## src/rtl/brownout_seq.sv

```systemverilog
// brownout_seq
//   Digital sequencer for the analog brownout detector (always-on domain).
//   It enables the detector and latches its trip selects. While the detector
//   settles, its output is ignored. After that, the brownout comparator is
//   debounced and drives a system reset request. The reset is held for a
//   minimum time after the supply recovers. Undervoltage is tracked as a
//   sticky flag.
//
//   Optional feature, macro BROWNOUT_EVT_CNT_EN:
//     When defined, adds clr_evt / evt_cnt: a saturating 8-bit count of irq
//     pulses. When undefined, these ports and their logic do not exist.
//
// Ports:
//   clk          system clock
//   rst          synchronous active-high reset
//   en           software enable for brownout supervision
//   otrip_cfg    requested brownout trip select (latched on OFF->SETTLE)
//   vtrip_cfg    requested undervoltage trip select (latched on OFF->SETTLE)
//   brout_in     async detector brownout output, 1 = avdd below trip
//   vunder_in    async detector undervoltage output, 1 = below trip
//   clr_vunder   one-cycle pulse clearing vunder_flag
//   clr_evt      (optional) one-cycle pulse clearing evt_cnt
//   evt_cnt      (optional) saturating irq event count
//   ena          detector enable
//   otrip        applied brownout trip select
//   vtrip        applied undervoltage trip select
//   bo_rst       system reset request, 1 = hold system in reset
//   irq          one-cycle pulse on each MONITOR->FAULT entry
//   vunder_flag  sticky undervoltage indication
//   state        FSM state: OFF=0 SETTLE=1 MONITOR=2 FAULT=3 HOLD=4
//
// state   | meaning
// --------+--------------------------------------------------------------
// OFF     | detector disabled, no reset request
// SETTLE  | detector enabled, comparator ignored for SETTLE_CYC cycles
// MONITOR | watching brout; DEB_CYC consecutive highs -> FAULT
// FAULT   | reset asserted; DEB_CYC consecutive lows -> HOLD
// HOLD    | reset held HOLD_CYC cycles; any brout high -> FAULT

module brownout_seq #(
  parameter int SETTLE_CYC = 64,
  parameter int DEB_CYC    = 8,
  parameter int HOLD_CYC   = 1024,
  parameter int CW         = 16
) (
  input  logic       clk,
  input  logic       rst,
  input  logic       en,
  input  logic [2:0] otrip_cfg,
  input  logic [2:0] vtrip_cfg,
  input  logic       brout_in,
  input  logic       vunder_in,
  input  logic       clr_vunder,
`ifdef BROWNOUT_EVT_CNT_EN
  input  logic       clr_evt,
  output logic [7:0] evt_cnt,
`endif
  output logic       ena,
  output logic [2:0] otrip,
  output logic [2:0] vtrip,
  output logic       bo_rst,
  output logic       irq,
  output logic       vunder_flag,
  output logic [2:0] state
);

  typedef enum logic [2:0] {
    ST_OFF     = 3'd0,
    ST_SETTLE  = 3'd1,
    ST_MONITOR = 3'd2,
    ST_FAULT   = 3'd3,
    ST_HOLD    = 3'd4
  } state_e;

  localparam logic [CW-1:0] SETTLE_LAST = CW'(SETTLE_CYC - 1);
  localparam logic [CW-1:0] HOLD_LAST   = CW'(HOLD_CYC - 1);
  localparam logic [CW-1:0] DEB_MAX     = CW'(DEB_CYC);

  state_e        state_q, state_d;
  logic [CW-1:0] cnt_q, cnt_d;
  logic [CW-1:0] dcnt_q, dcnt_d, dcnt_inc;
  logic [2:0]    otrip_q, otrip_d;
  logic [2:0]    vtrip_q, vtrip_d;
  logic          ena_q, bo_rst_q, irq_q, irq_d;
  logic          vflag_q, vflag_d;
  logic          brout_m_q, brout_s_q;
  logic          vunder_m_q, vunder_s_q;
  logic          supervising;

  // Two-flop synchronizers for the asynchronous detector outputs
  always_ff @(posedge clk) begin
    if (rst) begin
      brout_m_q  <= 1'b0;
      brout_s_q  <= 1'b0;
      vunder_m_q <= 1'b0;
      vunder_s_q <= 1'b0;
    end else begin
      brout_m_q  <= brout_in;
      brout_s_q  <= brout_m_q;
      vunder_m_q <= vunder_in;
      vunder_s_q <= vunder_m_q;
    end
  end

  // The debounce count saturates, so an increment never wraps
  assign dcnt_inc = (dcnt_q == DEB_MAX) ? dcnt_q : dcnt_q + CW'(1);

  always_comb begin
    state_d = state_q;
    cnt_d   = cnt_q;
    dcnt_d  = dcnt_q;
    otrip_d = otrip_q;
    vtrip_d = vtrip_q;
    irq_d   = 1'b0;

    case (state_q)
      ST_OFF: begin
        if (en) begin
          state_d = ST_SETTLE;
          otrip_d = otrip_cfg;
          vtrip_d = vtrip_cfg;
        end
      end
      ST_SETTLE: begin
        if (cnt_q == SETTLE_LAST) state_d = ST_MONITOR;
        else                      cnt_d   = cnt_q + CW'(1);
      end
      ST_MONITOR: begin
        if (brout_s_q) begin
          dcnt_d = dcnt_inc;
          if (dcnt_inc == DEB_MAX) begin
            state_d = ST_FAULT;
            irq_d   = 1'b1;
          end
        end else begin
          dcnt_d = '0;
        end
      end
      ST_FAULT: begin
        if (!brout_s_q) begin
          dcnt_d = dcnt_inc;
          if (dcnt_inc == DEB_MAX) state_d = ST_HOLD;
        end else begin
          dcnt_d = '0;
        end
      end
      ST_HOLD: begin
        if (brout_s_q)               state_d = ST_FAULT;
        else if (cnt_q == HOLD_LAST) state_d = ST_MONITOR;
        else                         cnt_d   = cnt_q + CW'(1);
      end
      default: state_d = ST_OFF;
    endcase

    // Disabling overrides every other transition
    if (state_q != ST_OFF && !en) begin
      state_d = ST_OFF;
      irq_d   = 1'b0;
    end

    if (state_d != state_q) begin
      cnt_d  = '0;
      dcnt_d = '0;
    end
  end

  assign supervising = (state_q == ST_MONITOR) || (state_q == ST_FAULT) ||
                       (state_q == ST_HOLD);

  // Entering OFF clears the flag. Otherwise a new undervoltage sample beats
  // a simultaneous clear.
  always_comb begin
    vflag_d = vflag_q;
    if (state_d == ST_OFF)               vflag_d = 1'b0;
    else if (vunder_s_q && supervising)  vflag_d = 1'b1;
    else if (clr_vunder)                 vflag_d = 1'b0;
  end

  // Outputs are decoded from the next state and registered, so they change
  // together with state and have no combinational input path.
  always_ff @(posedge clk) begin
    if (rst) begin
      state_q  <= ST_OFF;
      cnt_q    <= '0;
      dcnt_q   <= '0;
      otrip_q  <= 3'd0;
      vtrip_q  <= 3'd0;
      ena_q    <= 1'b0;
      bo_rst_q <= 1'b0;
      irq_q    <= 1'b0;
      vflag_q  <= 1'b0;
    end else begin
      state_q  <= state_d;
      cnt_q    <= cnt_d;
      dcnt_q   <= dcnt_d;
      otrip_q  <= otrip_d;
      vtrip_q  <= vtrip_d;
      ena_q    <= (state_d != ST_OFF);
      bo_rst_q <= (state_d == ST_FAULT) || (state_d == ST_HOLD);
      irq_q    <= irq_d;
      vflag_q  <= vflag_d;
    end
  end

`ifdef BROWNOUT_EVT_CNT_EN
  logic [7:0] evt_q;

  // A clear that coincides with an irq leaves that irq counted
  always_ff @(posedge clk) begin
    if (rst)                        evt_q <= 8'd0;
    else if (clr_evt)               evt_q <= irq_q ? 8'd1 : 8'd0;
    else if (irq_q && evt_q != 8'hff) evt_q <= evt_q + 8'd1;
  end

  assign evt_cnt = evt_q;
`endif

  assign ena         = ena_q;
  assign otrip       = otrip_q;
  assign vtrip       = vtrip_q;
  assign bo_rst      = bo_rst_q;
  assign irq         = irq_q;
  assign vunder_flag = vflag_q;
  assign state       = state_q;

endmodule

```

## config.mk

```make
export PLATFORM = asap7
export DESIGN_NAME = brownout_seq
export DESIGN_NICKNAME = d
export VERILOG_FILES = /design/src/rtl/brownout_seq.sv
export SDC_FILE = /design/constraint.sdc
export NUM_CORES = 1
export LEC_CHECK = 0
export BUFFER_PORTS_ARGS = -buffer_cell BUFx2_ASAP7_75t_R
export CORE_UTILIZATION = 55
export CORNER = TC
export DETAILED_ROUTE_END_ITERATION = 10
export PLACE_DENSITY = 0.77
export RECOVER_POWER = 100
export SLEW_MARGIN = 15
export SYNTH_ARGS = -nofsm -noshare
export SYNTH_HDL_FRONTEND = slang
export SYNTH_SLANG_ARGS = --single-unit
```

## constraint.sdc

```tcl
# times in ps, capacitances in fF
create_clock -name clk -period 420 [get_ports clk]
set_clock_uncertainty 20 [all_clocks]
set_input_delay 21 -clock clk [delete_from_list [all_inputs] [get_ports clk]]
set_output_delay 21 -clock clk [all_outputs]
set_load 2 [all_outputs]
```

# == Yosys cells after proc, flatten, opt, wreduce, memory -nomap -nowiden ==
# Cells that the tools add are included.
# op_classes
n_addsub,2
eq_ne,14
mux,21
bitwise,2
n_reduce_logical,18
# ops
op,count
16-bit 2-to-1 mux,6
16-bit case mux with 2 select lines,2
16-bit by 1-bit adder with 16-bit output (second input constant),2
16-bit by 4-bit == test with 1-bit output (second input constant),2
3-bit 2-to-1 mux,9
16-bit by 10-bit == test with 1-bit output (second input constant),1
16-bit by 6-bit == test with 1-bit output (second input constant),1
3-bit case mux with 5 select lines,1
3-bit by 2-bit == test with 1-bit output (second input constant),3
3-bit == test (second input constant),2
3-bit logical NOT,2
2-bit != test (second input constant),3
2-bit nonzero test,3
3-bit nonzero test,2
4-bit AND reduction,1
2-bit OR reduction,2
4-bit OR reduction,1
3-bit by 1-bit == test with 1-bit output (second input constant),1
1-bit logical OR,3
1-bit 2-to-1 mux,3
3-bit != test,1
1-bit logical AND,2
1-bit inverter,2
2-bit AND reduction,1
1-bit logical NOT,1
# totals
regBits,49
inputBits,12
output_inout_bits,13
wordCells,70

# == Depth between registers and ports, before layout ==
# logic_depth
depth_word,9
ltp_mapped,10
ltp_nobuf,7

# == Least setup slack after synthesis ==
# OpenSTA, ideal clock, no wires.
# synth_path
kind,register -> register
from,register dcnt_q[1]
to,register cnt_q[2]
setup_ps,20.2
t_arrival_ps,368.9
required_ps,379.8
path_slack_ps,11.0
path_stages_with_launch,10
path_buffers,2
synth_period_minus_slack_ps,409.0
path_cell_list,DFFHQNx1 -> OR5x1 -> BUFx6f -> OR4x1 -> XNOR2x1 -> AND5x2 -> AO31x2 -> AOI221x1 -> BUFx6f -> AND3x2
# synth_between
elab_chain_cells,9
# synth_lines
element,line,rtl
from (decl),81,"logic [CW-1:0] dcnt_q, dcnt_d, dcnt_inc;"
from (signal assigned),195,dcnt_q <= dcnt_d;
16-bit by 1-bit adder with 16-bit output or 16-bit by 4-bit == test with 1-bit output (tied branches),106,assign dcnt_inc = (dcnt_q == DEB_MAX) ? dcnt_q : dcnt_q + CW'(1);
16-bit 2-to-1 mux *,106,
16-bit by 4-bit == test with 1-bit output *,"131, 142",
"3-bit 2-to-1 mux, on equally long branches","142, 131",
"3-bit 2-to-1 mux, on equally long branches","140, 129",
3-bit case mux with 5 select lines *,116,case (state_q)
3-bit 2-to-1 mux *,156,if (state_q != ST_OFF && !en) begin
3-bit != test *,161,if (state_d != state_q) begin
2-bit OR reduction (no source line) *,-,
to (signal assigned),194,cnt_q <= cnt_d;
to (decl),80,"logic [CW-1:0] cnt_q, cnt_d;"
# Mark *: on every way between the ends. The rest lies on a longest branch, timed or not.
# A chain may end at the register's enable or synchronous reset.

# == Worst setup path in the final report ==
# layout_path
from,register dcnt_q[3]
to,register dcnt_q[7]
# layout_between
elab_chain_cells,9
# layout_lines
element,line
16-bit by 1-bit adder with 16-bit output or 16-bit by 4-bit == test with 1-bit output (tied branches),106
16-bit 2-to-1 mux *,106
16-bit by 4-bit == test with 1-bit output,"131, 142"
"3-bit 2-to-1 mux, on equally long branches","142, 131"
"3-bit 2-to-1 mux, on equally long branches","140, 129"
3-bit case mux with 5 select lines,116
3-bit 2-to-1 mux,156
3-bit != test,161
2-bit OR reduction (no source line),-
# Marks and branches as above.

==> results.md <==
* Pwr Total at 247 µW
* Final Cycle Share at 0.968
* Global-route wire length before repair at between 1000 and 1500 µm
* Critical R2R Launch: dcnt_q[3]
* Initial drt markers at 62
* Die ar. at 119 µm²
* Worst r2r path cells at 9
* Largest net degree at the start of global routing at 33
* Reg2reg setup slack at 13 ps
* Via/cell ratio at 6.96
* Clock sink total at 49
* RD Place Congestion at 0.575
* Nets@finish at 402
* Drt first pass iters at 4
* Die Y at roughly 11 µm
* Buffers on Ports at 24
* Count leader, synth: DFFHQNx1
* Cell taking the most area after synthesis: DFFHQNx1
* Layout cell share with drive strength beyond 1 at 0.425
* Synth Area per Inst at 0.132 µm²
* Max_slew headroom at 0.735
* Min Tclk post-route at ~400 ps
* Setup_tns at 0 ps
* RSZ-0062 raised after global routing: no
* Yosys reg bits at between 40 and 50
* Final Slew Violations at 0
* Sw Share at 0.257
* Status: finished, final reports clean
* Root buffer cell: BUFx2
* Worst Hold Launch: brout_in
* Crit start category: flip-flop
* Fmax at around 2.5 GHz
* Setup slack after layout at 13.4 ps
* CP Capture Type: flip-flop
* WL/cell at between 1.5 and 2 µm
* RR Endpoint: dcnt_q[7]
* Mapped Cells at 330
* Worst slew pin tran at 84.7 ps
* Number of CTS-inserted buffers at 5
* Post-Route WL at 783 µm
* Commonest cells in the netlist: DFFHQNx1, AO21x1, INVx1
* CTS tree: built
* Worst Path Max Fanout at 32
* Asr flop ratio synth at 0
* Area of the mapped netlist at 43.6 µm²
* Post-synthesis xor/xnor area fraction at 0.0261
* Detail Placement HPWL at roughly 560 µm
* Syn Nets at 342
* Setup Crit Path Kind: reg2reg
* Worst endpoint required time at 463 ps
* Cts repair resizes at 0
* Clock buffer depth at 2
* Largest family of logic cells by synthesized area: simple AND/OR/NAND/NOR gates
* # fillers at 404
* Worst hold endpoint: brout_m_q
* Core Area at 76.5 µm²
* Post-place setup slack at approximately 19 ps
* Logic pwr share at 0.128
* Worst-Skew Late Latency at 59 ps
* Fin. Hold Viols at 0
* CP Data Arrival Time at 449 ps
* # diodes at 0
* Final setup vio count at 0
* Area share of fa/ha/maj cells after synthesis at 0
* H-tree levels at 2
* Ys Warns at 1
* Netlist cell types at 43
* Clk pin slew, worst setup/hold paths at 48 ps
* Peak VDD IR at ~1.6 mV
* Clk pwr share at 0.302
* Initial Util at 0.569
* Sequential power share at 0.570
* Fin util at 0.647
* Power per Cell Area at 4990 nW/µm²
* DRT antenna net count at 0
* Psw at 63.6 µW
* Io pins at 25
* Top_reg_cell synth: DFFHQNx1
* Compound-cell area share of the yosys netlist at 0.242
* Hold Crit Class: in2reg
* Hold WS at ~3.4 ps
* Yosys top cell area share at 0.328
* DIE WIDTH at 10.9 µm
* DR vias at 3169
* Rows at 32
* LEAKAGE at 0.0496 µW
* Register area share after synthesis at 0.328
* Max cap viols at 0
* Overall Global Routing Usage at 0.0829
* WHS Path Cells at 5
* Pint at 184 µW
* DRC Markers at 0
* Grt ovf at 0
* Vias in the first global route at 2905
* P&R area growth vs syn at 13.7%
* Most area-consuming cells after synthesis: DFFHQNx1, AND2x4, AO21x1
* Post-synthesis simple-gate area fraction at 0.324
per-layer routing:
layer | part of all wire | wire length, µm | vias to the layer above | GRT usage
M3 | 0.49 | 381 | 156 | 0.164
M6 | 0 | 0 | 0 | 0
M1 | - | - | 1290 | -
M5 | 0.026 | 20 | 0 | 0.0198
M4 | 0.073 | 57 | 26 | 0.0201
M2 | 0.41 | 323 | 1697 | 0.197
M7 | 0 | 0 | - | 0
final cells by class:
type,count,area [µm²],share of cell area
sequential,49,14.3,0.288
tap,64,1.87,0.0377
clock inverter,1,0.102,0.00206
multi-input combinational,230,25.5,0.515
inverter,29,1.28,0.0259
clock buffer,7,0.685,0.0138
timing repair buffer,75,5.82,0.117
power by group through the flow:
| stage | logic, µW | registers, µW | clock network, µW |
|---|---|---|---|
| floorplan | 21.6 | 147 | 0 |
| global route | 33.2 | 141 | 78.3 |
| global placement | 26.3 | 147 | 0 |
| finish | 31.7 | 141 | 74.6 |
| CTS | 31.5 | 141 | 75.2 |
| detailed placement | 26.6 | 147 | 0 |
worst max-delay path: stages (launching register included):
cell      delay, ps
DFFHQNx1         63
OR5x1            61
BUFx3            34
OR3x1            41
NAND2x1          20
AND5x2           43
AO31x2           26
AOI221x1         20
BUFx6f           35
AND3x4           36
flip-flops by register name, indices dropped and copies added, names as in the netlist:
signal / flops
cnt_q: 16
dcnt_q: 16
otrip: 3
state: 3
vtrip: 3
bo_rst: 1
brout_m_q: 1
brout_s_q: 1
ena: 1
irq: 1
vunder_flag: 1
vunder_m_q: 1
vunder_s_q: 1
cell usage in the layout (no fill, tap or decap), types with 3 or more instances in the layout:
cell type / netlist / layout
OA21x2: 11 / 11
XOR2x2: 4 / 4
NOR2x1: 11 / 11
OR5x1: 3 / 3
OA31x2: 3 / 3
OR4x1: 9 / 9
OR2x2: 4 / 4
OAI21x1: 13 / 13
BUFx3: 2 / 19
DFFHQNx1: 49 / 49
OR3x1: 22 / 22
INVx1: 28 / 28
AO32x1: 3 / 3
OA211x2: 10 / 10
AO211x2: 3 / 3
AND2x2: 11 / 16
AND3x1: 13 / 13
AND4x1: 11 / 11
AND2x4: 17 / 12
NOR3x1: 5 / 5
AO21x1: 28 / 28
AOI21x1: 6 / 6
NAND2x1: 14 / 14
AND3x2: 10 / 10
BUFx2: 11 / 60
per-stage QoR:
stage                     instance area (µm²)  cells
after floorplan                          43.6    330
after global placement                   46.9    417
after detailed placement                 46.9    417
after CTS                                49.8    454
after global routing                     49.5    455
final                                    49.5    455
repair_timing:
| action | 4_1_cts | 5_1_grt |
|---|---|---|
| hold endpoints to repair | 16 | 1 |
| hold buffers | 29 | 1 |
| setup buffers | 0 | 0 |
worst max-delay path by stage:
| stage | startpoint | to | slack [ps] | cells after the start |
|---|---|---|---|---|
| after detailed placement | dcnt_q[3] | cnt_q[11] | 19 | 9 |
| after global routing | dcnt_q[3] | cnt_q[11] | 5 | 9 |
| final | dcnt_q[3] | dcnt_q[7] | 13 | 9 |
| after CTS | dcnt_q[3] | cnt_q[11] | 15 | 9 |
| after floorplan | dcnt_q[1] | cnt_q[2] | 11 | 9 |
| after global placement | dcnt_q[3] | cnt_q[11] | 21 | 9 |
cell families (layout without fill, tap and decap cells):
group,after synthesis,in the layout
buf+inv,51,112
compound gates,88,88
xor+xnor,7,7
simple gates,135,135
flops,49,49
Power figures use the tool's default switching activity.
